### src/rtl/nco_mixer_accum.sv
// nco_mixer_accum: multiplies ADC samples by an NCO sine and integrates acc_len products into one result.
// Optional macro MIXER_SAT_EN: saturating accumulator with sticky ovf; without it the sum wraps and ovf stays 0.
module nco_mixer_accum #(
    parameter int ADC_W = 14,
    parameter int NCO_W = 13,
    parameter int ACC_W = 44,
    parameter int LEN_W = 16
) (
    input  logic             clk,
    input  logic             reset_n,
    input  logic [ADC_W-1:0] adc_data,
    input  logic             adc_valid,
    input  logic [NCO_W-1:0] nco_sin,
    input  logic             nco_valid,
    input  logic [LEN_W-1:0] acc_len,
    input  logic             start,
    output logic             busy,
    output logic [ACC_W-1:0] res_data,
    output logic             res_valid,
    input  logic             res_ready,
    output logic             ovf
);
    localparam int PW = ADC_W + NCO_W;

    localparam logic [1:0] S_IDLE  = 2'd0;
    localparam logic [1:0] S_RUN   = 2'd1;
    localparam logic [1:0] S_FLUSH = 2'd2;
    localparam logic [1:0] S_HOLD  = 2'd3;

    logic [1:0]              state_r;
    logic [1:0]              state_nxt_s;
    logic [LEN_W-1:0]        len_r;
    logic [LEN_W-1:0]        cnt_r;
    logic signed [PW-1:0]    prod_r;
    logic signed [PW-1:0]    mult_s;
    logic                    prod_vld_r;
    logic signed [ACC_W-1:0] acc_r;
    logic signed [ACC_W-1:0] sum_s;
    logic [ACC_W-1:0]        res_data_r;
    logic                    sum_ovf_s;
    logic                    res_valid_r;
    logic                    busy_r;
    logic                    ovf_r;
    logic                    accept_s;
    logic                    last_s;
    logic                    launch_s;

`ifdef MIXER_SAT_EN
    localparam int SW = ((ACC_W > PW) ? ACC_W : PW) + 1;

    // Returns {overflow, sum}; the sum is clamped to the signed ACC_W range on overflow.
    function automatic logic [ACC_W:0] acc_add(input logic signed [ACC_W-1:0] a,
                                               input logic signed [PW-1:0] p);
        logic signed [SW-1:0] wide;
        logic [SW-ACC_W:0]    hi;
        logic                 hit;
        wide = SW'(a) + SW'(p);
        hi   = wide[SW-1:ACC_W-1];
        hit  = !((&hi) || !(|hi));
        if (!hit) begin
            acc_add = {1'b0, wide[ACC_W-1:0]};
        end else if (wide[SW-1]) begin
            acc_add = {1'b1, 1'b1, {(ACC_W-1){1'b0}}};
        end else begin
            acc_add = {1'b1, 1'b0, {(ACC_W-1){1'b1}}};
        end
    endfunction
`else
    // Returns {overflow, sum}; modulo-2^ACC_W sum, overflow never reported.
    function automatic logic [ACC_W:0] acc_add(input logic signed [ACC_W-1:0] a,
                                               input logic signed [PW-1:0] p);
        acc_add = {1'b0, a + ACC_W'(p)};
    endfunction
`endif

    // Datapath decode: multiplier, accumulator adder and pair acceptance.
    always_comb begin
        mult_s               = PW'($signed(adc_data)) * PW'($signed(nco_sin));
        {sum_ovf_s, sum_s}   = acc_add(acc_r, prod_r);
        accept_s             = (state_r == S_RUN) && adc_valid && nco_valid;
        last_s               = accept_s && (cnt_r == (len_r - LEN_W'(1)));
        launch_s             = (state_r == S_IDLE) && start && (acc_len != {LEN_W{1'b0}});
    end

    // Next-state logic.
    always_comb begin
        state_nxt_s = state_r;
        case (state_r)
            S_IDLE: begin
                if (launch_s) state_nxt_s = S_RUN;
                else          state_nxt_s = S_IDLE;
            end
            S_RUN: begin
                if (last_s) state_nxt_s = S_FLUSH;
                else        state_nxt_s = S_RUN;
            end
            S_FLUSH: state_nxt_s = S_HOLD;
            S_HOLD: begin
                if (res_ready) state_nxt_s = S_IDLE;
                else           state_nxt_s = S_HOLD;
            end
            default: state_nxt_s = S_IDLE;
        endcase
    end

    // State, product pipeline, accumulator and result registers.
    always_ff @(posedge clk) begin
        if (!reset_n) begin
            state_r     <= S_IDLE;
            busy_r      <= 1'b0;
            len_r       <= {LEN_W{1'b0}};
            cnt_r       <= {LEN_W{1'b0}};
            prod_r      <= {PW{1'b0}};
            prod_vld_r  <= 1'b0;
            acc_r       <= {ACC_W{1'b0}};
            ovf_r       <= 1'b0;
            res_data_r  <= {ACC_W{1'b0}};
            res_valid_r <= 1'b0;
        end else begin
            state_r <= state_nxt_s;
            busy_r  <= (state_nxt_s != S_IDLE);
            if (launch_s) begin
                len_r      <= acc_len;
                cnt_r      <= {LEN_W{1'b0}};
                acc_r      <= {ACC_W{1'b0}};
                ovf_r      <= 1'b0;
                prod_vld_r <= 1'b0;
            end else begin
                // The product of the last pair is folded in during FLUSH.
                if (((state_r == S_RUN) || (state_r == S_FLUSH)) && prod_vld_r) begin
                    acc_r <= sum_s;
                    ovf_r <= ovf_r | sum_ovf_s;
                end
                if (accept_s) begin
                    prod_r <= mult_s;
                    cnt_r  <= cnt_r + LEN_W'(1);
                end
                prod_vld_r <= accept_s;
            end
            if (state_r == S_FLUSH) begin
                res_data_r  <= sum_s;
                res_valid_r <= 1'b1;
            end else if ((state_r == S_HOLD) && res_ready) begin
                res_valid_r <= 1'b0;
            end
        end
    end

    assign busy      = busy_r;
    assign res_data  = res_data_r;
    assign res_valid = res_valid_r;
    assign ovf       = ovf_r;

endmodule
### config.mk
export PLATFORM = asap7
export DESIGN_NAME = nco_mixer_accum
export DESIGN_NICKNAME = d
export VERILOG_FILES = /design/src/rtl/nco_mixer_accum.sv
export SDC_FILE = /design/constraint.sdc
export NUM_CORES = 1
export LEC_CHECK = 0
export BUFFER_PORTS_ARGS = -buffer_cell BUFx2_ASAP7_75t_R
export CAP_MARGIN = 20
export CELL_PAD_IN_SITES_DETAIL_PLACEMENT = 0
export CELL_PAD_IN_SITES_GLOBAL_PLACEMENT = 1
export CORE_ASPECT_RATIO = 0.5
export CORE_MARGIN = 1.2
export CORE_UTILIZATION = 40
export CORNER = BC
export CTS_CLUSTER_DIAMETER = 25
export DETAILED_ROUTE_END_ITERATION = 10
export PLACE_DENSITY = 0.71
export SLEW_MARGIN = 20
export SYNTH_ARGS = -nofsm -noshare
export SYNTH_HDL_FRONTEND = slang
export SYNTH_SLANG_ARGS = --single-unit
### constraint.sdc
# times in ps, capacitances in fF
create_clock -name clk -period 2110 [get_ports clk]
set_input_delay 211 -clock clk [delete_from_list [all_inputs] [get_ports clk]]
set_output_delay 211 -clock clk [all_outputs]
set_load 2 [all_outputs]
==> summary.txt, run 1 <==
Syn_nets = 2193
Unique masters post-synth = 42
Total grt overflow = 0
I/O pin count = 96
Netlist Area Pre-Place = 231.8 um^2
Starting density of the core = 40.76%
Total Routing Usage GR = 7.780%
Top cell type's share of synthesized area = 19.12%
Worst-skew pair later-pin latency = 64 ps
Fin crit share = 37.31%
Main synth FF type = DFFHQNx1
Post-synth top cells = INVx1, AND2x2, FAx1, DFFHQNx1
Setup violators final = 0
Crit-path slowest cell = FAx1
Final HPWL DP = 3.453 mm
Unrepaired setup endpoints after global routing = no
Worst Tran Pin Value = 210.6 ps
Resized Gates After CTS = 0
Die height = 19.42 um
Fin crit period = 787.3 ps
Crit Path Category = input port to flip-flop
Setup TNS = 0 ps
Startpoint Class = input port
Initial drt markers = 410
Multi-input gate area = 162.3 um^2
Nets = 2194
Final hold violation count = 0
Placed cell count = 2120
Maxcap violations = 0
Clock slew at reported path FFs = 11 ps
Max-slew headroom = 34.19%
Clock root buffer = BUFx8
YS warnings = 1
Vias in the first global route = 14350
Pin count of the biggest net entering global routing = 58
DR vias = 15420
CTS Hold Bufs = 0
Post-route DRC = 0
CP arrival = 830 ps
First-pass GRT wire length = 7.292 mm
Fmax = 1270 MHz
# clock sinks = 152
Clock tree buffer depth = 2
First drt pass iteration count = 4
Pwr Total = 1.073 mW
Core area = 568.6 um^2
Postcts setup bufs = 0
Fin cells = 2154
Register Area = 44.32 um^2
Die ar. = 707.7 um^2
Status = complete, no violations
Syn Inst Count = 1984
CP peak stage delay = 56 ps
Antenna Cells = 0
Synth area leader = DFFHQNx1
Worst vdd ir = 2.404 mV
Overall die width = 36.44 um
Top cell by count, worst path = FAx1
Worst clock skew = 8.996 ps
Cts bufs inserted = 17
Register area share after synthesis = 19.12%
PD cells = 4391 nW/um^2
Worst Path Required = 2152 ps
DR vias/cell = 7.159
Lkg Pwr = 182.2 nW
H-tree depth = 4
Antenna viol nets, final = 0
Synth-to-Final Area Change = 5.397%
Dpl ws = 1263 ps
Synth Area per Inst = 0.1168 um^2
Final WS setup = 1323 ps
Max FO, Critical Path = 24
FFs w/ async S/R, synth = 0%
CTS tree = done
Fill cells = 2884
Synth top area cells = DFFHQNx1, FAx1, XNOR2x2
Worst Hold Class = flip-flop to flip-flop
Max Slew Vio Count = 0
Port Buf Inserts = 94
Most common cell in the netlist = INVx1
Synth Register Bits = 152
Crit path capture type = flip-flop
Fraction of layout cells with a size suffix above 1 = 39.64%
Total wire length = 4.495 mm
Row count = 62
Final Wtd Congestion = 0.5550
WL/cell = 2.087 um
cells by family after synthesis:
kind of cell | share of synthesized area (%)
xor gates and xnor gates | 13.71
adders and majority gates | 16.75
DFF | 19.12
other | 0.01887
buffers and inverters | 10.85
and+or+nand+nor | 22.32
AOI/OAI and AO/OA | 17.22
metal layers:
| layer | track usage, % | part of all wire, % | vias up | routed length, um |
|---|---|---|---|---|
| M1 | - | - | 5952 | - |
| M2 | 19.79 | 45 | 8815 | 2001 |
| M3 | 15.31 | 48 | 556 | 2167 |
| M4 | 1.171 | 5.1 | 97 | 228 |
| M5 | 1.499 | 2.2 | 0 | 98 |
| M6 | 0 | 0 | 0 | 0 |
| M7 | 0 | 0 | - | 0 |
metrics by stage:
step                util, %  cell area (um^2)  hold slack [ps]
floorplan                 -             231.8            44.01
global placement      41.28             234.7            46.00
detailed placement    41.38             235.3            45.65
CTS                   42.90             243.9            45.92
global route          42.96             244.3            48.17
finish                42.96             244.3            45.43
final cells by class:
cell class                      instances  area share [%]
Clock buffer                           25           3.074
Clock inverter                          7          0.4715
Inverter                              373           6.685
Multi-Input combinational cell       1338           66.43
Sequential cell                       152           18.14
Tap cell                              156           1.862
Tie cell                                1         0.01791
Timing Repair Buffer                  102           3.318
registers in the layout, indices dropped and copies added, names as in the netlist:
register,cells
state_r,2
busy,1
len_r,16
prod_vld_r,1
cnt_r,16
acc_r,44
res_valid,1
prod_r,27
res_data,44
critical path, delay by kind of cell:
family	cells	cell delay, ps
buffers and inverters	5	83
AND/OR/NAND/NOR	3	71
adder cells (fa/ha/maj)	6	250
AO/OA/AOI/OAI	9	152
XOR/XNOR	2	52
report_power, final:
group | total, mW | internal, mW | switching (mW) | leakage (nW)
logic | 0.793 | 0.419 | 0.374 | 149
clock network | 0.160 | 0.106 | 0.0542 | 8.15
registers | 0.120 | 0.115 | 0.00509 | 25.0
worst paths after layout:
kind	from	end	slack [ps]	cells after the start
setup / recovery	nco_sin[2]	prod_r[25]	1323	25
setup reg to reg	prod_r[0]	acc_r[40]	1593	22
hold reg to reg	res_data[43]	res_data[43]	45	2
hold / removal	res_data[43]	res_data[43]	45	2
cell usage in the layout (no fill, tap or decap), types with 3 or more instances in the layout:
cell	netlist	layout
INVx1	372	372
OR3x1	49	49
OAI21x1	28	28
OA22x2	4	4
AOI21x1	28	28
AND5x1	6	6
AO21x1	85	84
XNOR2x2	135	135
AO22x1	3	3
FAx1	160	160
AND3x1	56	56
BUFx24	0	4
AOI211x1	5	5
BUFx16f	0	17
NOR2x1	53	53
MAJx2	47	47
XOR2x2	62	62
BUFx2	119	97
OR5x1	3	3
BUFx3	0	4
AOI22x1	3	3
AND4x1	23	23
DFFHQNx1	152	152
OA211x2	118	118
OAI22x1	5	5
AO32x1	10	10
AND2x2	187	187
NAND3x1	5	5
OR4x1	15	15
NAND2x1	135	135
AO221x1	5	5
OA21x2	56	56
OR2x2	40	40
Power figures use the tool's default switching activity.
==> run 2, diff against run 1 <==
==> constraint.sdc (replaced) <==
# times in ps, capacitances in fF
create_clock -name clk -period 730 [get_ports clk]
set_input_delay 73 -clock clk [delete_from_list [all_inputs] [get_ports clk]]
set_output_delay 73 -clock clk [all_outputs]
set_load 2 [all_outputs]
==> run 2 against run 1 <==
Effect of this change: global-route usage barely moved; first-iteration DRC count grew 28%; combinational power rose to 2.9 times the previous value; sequential power grew to 2.9 times the previous value; critical path depth is the same; setup slack worse by 1200 ps; non-clock buffer count grew 10; largest cell class unchanged; largest power group unchanged.
==> summary.txt, run 2 (synthesis results as in run 1) <==
Worst-skew pair later-pin latency = 61 ps
Antenna viol nets, final = 0
Maxcap violations = 0
Total grt overflow = 0
Nets = 2204
Core area = 568.6 um^2
Most frequent cells in the layout = INVx1, AND2x2, FAx1, DFFHQNx1
Pin count of the biggest net entering global routing = 59
Fin crit share = 88.00%
Final Wtd Congestion = 0.5685
Postcts setup bufs = 0
Resized Gates After CTS = 0
Fmax = 1557 MHz
HP Start = acc_len[3]
Final WS setup = 87.62 ps
Fill cells = 2920
Hold Crit Endpoint = len_r[3]
Die height = 19.42 um
Clock tree buffer depth = 2
Overall die width = 36.44 um
PD cells = 12590 nW/um^2
Die ar. = 707.7 um^2
DR vias/cell = 7.128
Register Area = 44.32 um^2
Max-slew headroom = 34.57%
I/O pin count = 96
Final hold violation count = 0
Hold Slack = 32.38 ps
Worst Hold Class = input port to flip-flop
Kind of cell adding the most delay to the critical path = adder cells
Clock root buffer = BUFx8
CTS Hold Bufs = 0
Max FO, Critical Path = 13
Worst Path Required = 772 ps
Crit-path slowest cell = FAx1
Reg-to-reg endpoint = acc_r[42]
CP peak stage delay = 58 ps
Row count = 62
Reg2reg path depth = 22
FF-to-FF Start = prod_r[0]
Fin crit period = 642.4 ps
Vias in the first global route = 14410
Max Slew Vio Count = 0
DR vias = 15420
Fraction of layout cells with a size suffix above 1 = 39.91%
CTS tree = done
Antenna Cells = 0
Placed cell count = 2132
First-pass GRT wire length = 7.288 mm
WP buf/inv = 5
Unrepaired setup endpoints after global routing = no
Multi-input gate area = 162.3 um^2
Total Routing Usage GR = 7.776%
Dpl ws = 32.01 ps
Worst vdd ir = 5.680 mV
First drt pass iteration count = 4
Crit Path Category = input port to flip-flop
WL/cell = 2.086 um
Setup TNS = 0 ps
Top cell by count, worst path = FAx1
Port Buf Inserts = 94
Flop-to-flop setup slack = 209 ps
Most common cell after layout, fill and taps aside = INVx1
Post-route DRC = 0
Worst Tran Pin Value = 209.4 ps
WP depth = 25
Status = complete, no violations
Crit path capture type = flip-flop
Starting density of the core = 40.76%
Clock slew at reported path FFs = 14 ps
Fin cells = 2163
H-tree depth = 4
Cts bufs inserted = 17
Initial drt markers = 524
Startpoint Class = input port
Lkg Pwr = 181.6 nW
Final HPWL DP = 3.520 mm
Synth-to-Final Area Change = 5.284%
Setup violators final = 0
Total wire length = 4.511 mm
Hold Crit Depth = 2
Worst clock skew = 7.317 ps
CP arrival = 684 ps
# clock sinks = 152
-- run 2: cell types whose count changed in the layout (fill, tap and decap cells not counted), sizes merged --
cell / before / now
INV: 378 / 382
CKINVDC: 2 / 1
BUF: 127 / 133
-- run 2: cell type report --
| type | count | area share [%] |
|---|---|---|
| Clock inverter | 10 | 0.4899 |
| Timing Repair Buffer | 112 | 3.645 |
| Clock buffer | 21 | 2.629 |
| Sequential cell | 152 | 18.16 |
| Multi-Input combinational cell | 1338 | 66.50 |
| Tie cell | 1 | 0.01792 |
| Tap cell | 156 | 1.864 |
| Inverter | 373 | 6.692 |
-- run 2: worst max path at each step --
| stage | from | endpoint | slack [ps] |
|---|---|---|---|
| after global placement | adc_data[5] | prod_r[21] | 40 |
| after global routing | adc_data[5] | prod_r[25] | 59 |
| after detailed placement | adc_data[5] | prod_r[21] | 32 |
| final | adc_data[5] | prod_r[25] | 88 |
| after CTS | adc_data[5] | prod_r[25] | 94 |
| after floorplan | nco_sin[2] | prod_r[21] | 35 |
-- run 2: metrics by stage --
| stage | power (mW) | util, % | area (um^2) |
|---|---|---|---|
| 2_1_floorplan | 2.519 | - | 231.8 |
| 3_3_place_gp | 2.669 | 41.47 | 235.8 |
| 3_5_place_dp | 2.678 | 41.58 | 236.4 |
| 4_1_cts | 3.093 | 42.92 | 244.0 |
| 5_1_grt | 3.200 | 42.92 | 244.0 |
| 6_report | 3.072 | 42.92 | 244.0 |
-- run 2: power by group --
part           internal [mW]  switching (mW)
Clock                  0.262           0.157
Combinational           1.22            1.09
Sequential             0.332          0.0157
Total                   1.81            1.26
-- run 2: per-layer routing --
| layer | vias up | routed length, um | GRT usage, % |
|---|---|---|---|
| M1 | 5970 | - | - |
| M2 | 8795 | 1996 | 19.67 |
| M3 | 549 | 2183 | 15.43 |
| M4 | 103 | 232 | 1.225 |
| M5 | 0 | 99 | 1.380 |
| M6 | 0 | 0 | 0 |
| M7 | - | 0 | 0 |
==> run 3, diff against run 2 <==
--- a/config.mk
+++ b/config.mk
@@ -6,7 +6,6 @@
 export NUM_CORES = 1
 export LEC_CHECK = 0
 export BUFFER_PORTS_ARGS = -buffer_cell BUFx2_ASAP7_75t_R
-export CAP_MARGIN = 20
 export CELL_PAD_IN_SITES_DETAIL_PLACEMENT = 0
 export CELL_PAD_IN_SITES_GLOBAL_PLACEMENT = 1
 export CORE_ASPECT_RATIO = 0.5
@@ -15,7 +14,8 @@
 export CORNER = BC
 export CTS_CLUSTER_DIAMETER = 25
 export DETAILED_ROUTE_END_ITERATION = 10
-export PLACE_DENSITY = 0.71
+export PLACE_DENSITY = 0.74
+export RECOVER_POWER = 50
 export SLEW_MARGIN = 20
 export SYNTH_ARGS = -nofsm -noshare
 export SYNTH_HDL_FRONTEND = slang
==> constraint.sdc (replaced) <==
# times in ps, capacitances in fF
create_clock -name clk -period 539 [get_ports clk]
set_input_delay 53.9 -clock clk [delete_from_list [all_inputs] [get_ports clk]]
set_output_delay 53.9 -clock clk [all_outputs]
set_load 2 [all_outputs]
==> run 3 against run 2 <==
Effect of this change: the run now ends with setup timing unresolved; power increased by 65%; routed wire length increased by 3.4%; final area increased by 8.3%; register-to-register slack got worse by 180 ps; critical path type unchanged; combinational power increased by 74%; global-route usage increased by 0.32 points; first-iteration DRC count decreased by 8.8%; worst hold slack got worse by 16 ps; count of clock-buffer cells in the layout increased by 5; utilization increased by 3.6 points.
==> summary.txt, run 3 (synthesis results as in run 1) <==
Combinational power share = 79.1%
Row count = 62
Worst Path Required = 590 ps
Core area = 568.6 um^2
Fin crit share = 102.1%
Fraction of layout cells with a size suffix above 1 = 45.75%
PD cells = 19170 nW/um^2
Vias in the first global route = 15420
Fin crit period = 550.6 ps
Placed cell count = 2315
Flop pwr share = 9.3%
CP arrival = 602 ps
Failing checks = setup timing
Worst-skew pair later-pin latency = 61 ps
First-pass GRT wire length = 7.611 mm
CTS Hold Bufs = 0
Clock slew at reported path FFs = 11 ps
Grt peak-use layer = M2
Final hold violation count = 0
Setup violators final = 6
Antenna viol nets, final = 0
Starting density of the core = 40.76%
# clock sinks = 152
Final Wtd Congestion = 0.5833
DR vias/cell = 6.923
Crit path capture type = flip-flop
DR vias = 16380
Worst clock skew = 6.429 ps
Antenna Cells = 0
Total Routing Usage GR = 8.095%
M3 usage = 16.68%
Maxcap violations = 0
GRT M4 Usage = 1.003%
Overall die width = 36.44 um
Post-route cell area = 264.3 um^2
Port Buf Inserts = 94
Max FO, Critical Path = 8
Fmax = 1816 MHz
Clock network fraction of design power = 11.6%
Clock tree buffer depth = 2
Final HPWL DP = 3.779 mm
CTS tree = done
Nets = 2406
Total grt overflow = 0
Switching pwr = 1.876 mW
H-tree depth = 4
First drt pass iteration count = 4
Crit Path Category = input port to flip-flop
Most frequent cells in the layout = INVx1, BUFx3, AND2x2, FAx1, DFFHQNx1
Pin count of the biggest net entering global routing = 63
WL/cell = 1.972 um
Die ar. = 707.7 um^2
Die height = 19.42 um
Worst vdd ir = 8.402 mV
I/O pin count = 96
Cts bufs inserted = 17
Initial drt markers = 478
Synth-to-Final Area Change = 14.02%
Hold Slack = 16.15 ps
Startpoint Class = input port
Total wire length = 4.666 mm
M2 usage = 19.51%
Net Sw Frac = 37.02%
Status = complete, but fails checks
Most common cell after layout, fill and taps aside = INVx1
Clock root buffer = BUFx8
Max Slew Vio Count = 0
Fin cells = 2366
Unrepaired setup endpoints after global routing = yes
Lkg Pwr = 199.4 nW
Worst Tran Pin Value = 205.2 ps
Pint = 3.191 mW
Placed cell areas = 252.7 um^2
Worst Hold Class = input port to flip-flop
Final WS setup = -11.58 ps
Fill cells = 3046
Flop-to-flop setup slack = 31 ps
Post-route DRC = 0
Max-slew headroom = 35.89%
-- run 3: changes by cell type in the layout (fill, tap and decap cells not counted), moves of 3 or more --
cell / previous run / this run
INVx1: 372 / 369
BUFx2: 94 / 85
AND2x2: 187 / 173
NAND2x2: 0 / 3
BUFx6f: 0 / 14
INVx6: 3 / 0
NAND2x1: 135 / 132
BUFx12: 0 / 3
AND2x4: 0 / 14
BUFx3: 16 / 210
BUFx4f: 2 / 7
-- run 3: layer usage --
metal  wire length, um  share of wire [%]  up-vias
M1                   -                  -     6376
M2                1944                 42     9247
M3                2352                 50      637
M4                 235                5.0      118
M5                 134                2.9        2
M6                   0                  0        0
M7                   0                  0        -
-- run 3: power by group through the flow --
stage / combinational (mW) / sequential (mW) / clock, mW
2_1_floorplan: 2.95 / 0.478 / 0
3_3_place_gp: 3.91 / 0.481 / 0
3_5_place_dp: 3.92 / 0.482 / 0
4_1_cts: 4.00 / 0.470 / 0.594
5_1_grt: 4.19 / 0.470 / 0.607
6_report: 4.01 / 0.469 / 0.587
-- run 3: critical path: stages --
cell,delay (ps)
BUFx12f,11
AND2x4,17
FAx1,34
INVx1,13
FAx1,32
INVx1,14
FAx1,32
INVx1,13
FAx1,31
INVx1,14
FAx1,47
FAx1,42
BUFx3,20
XOR2x2,26
AND2x4,15
AND2x4,13
AO32x1,21
AO221x1,18
AND3x4,22
OAI21x1,10
AO32x1,30
AO21x2,23
AND3x1,14
OA221x2,26
-- run 3: stage by stage --
stage	utilization (%)	power [mW]	worst slack, ps	setup TNS [ps]
2_1_floorplan	-	3.432	-88.21	-746.5
3_3_place_gp	44.45	4.387	-100.3	-954.8
3_5_place_dp	44.45	4.405	-109.4	-1037
4_1_cts	46.22	5.068	-2.939	-5.234
5_1_grt	46.48	5.269	-24.37	-145.5
6_report	46.48	5.067	-11.58	-39.20
-- run 3: timing repair --
| item | 4_1_cts | 5_1_grt |
|---|---|---|
| resized for setup | 28 | 32 |
| setup buffers | 15 | 5 |
| endpoints found under the setup margin | 10 | 9 |
| pin swaps | 46 | 33 |
-- run 3: path summary, 6_finish.rpt --
| kind | startpoint | cells after the start | endpoint |
|---|---|---|---|
| max | nco_sin[1] | 24 | prod_r[26] |
| min | acc_len[13] | 2 | len_r[13] |
| max reg2reg | acc_r[1] | 22 | acc_r[40] |
| min reg2reg | res_data[43] | 2 | res_data[43] |
-- run 3: cell type report --
cell class / count / area, um^2 / share of cell area, %
tap: 156 / 4.549 / 1.721
timing repair buffer: 314 / 27.61 / 10.45
tie: 1 / 0.04374 / 0.01655
clock inverter: 6 / 0.7436 / 0.2814
sequential: 152 / 44.32 / 16.77
inverter: 373 / 16.39 / 6.201
clock buffer: 26 / 7.217 / 2.731
multi-input combinational: 1338 / 163.4 / 61.83
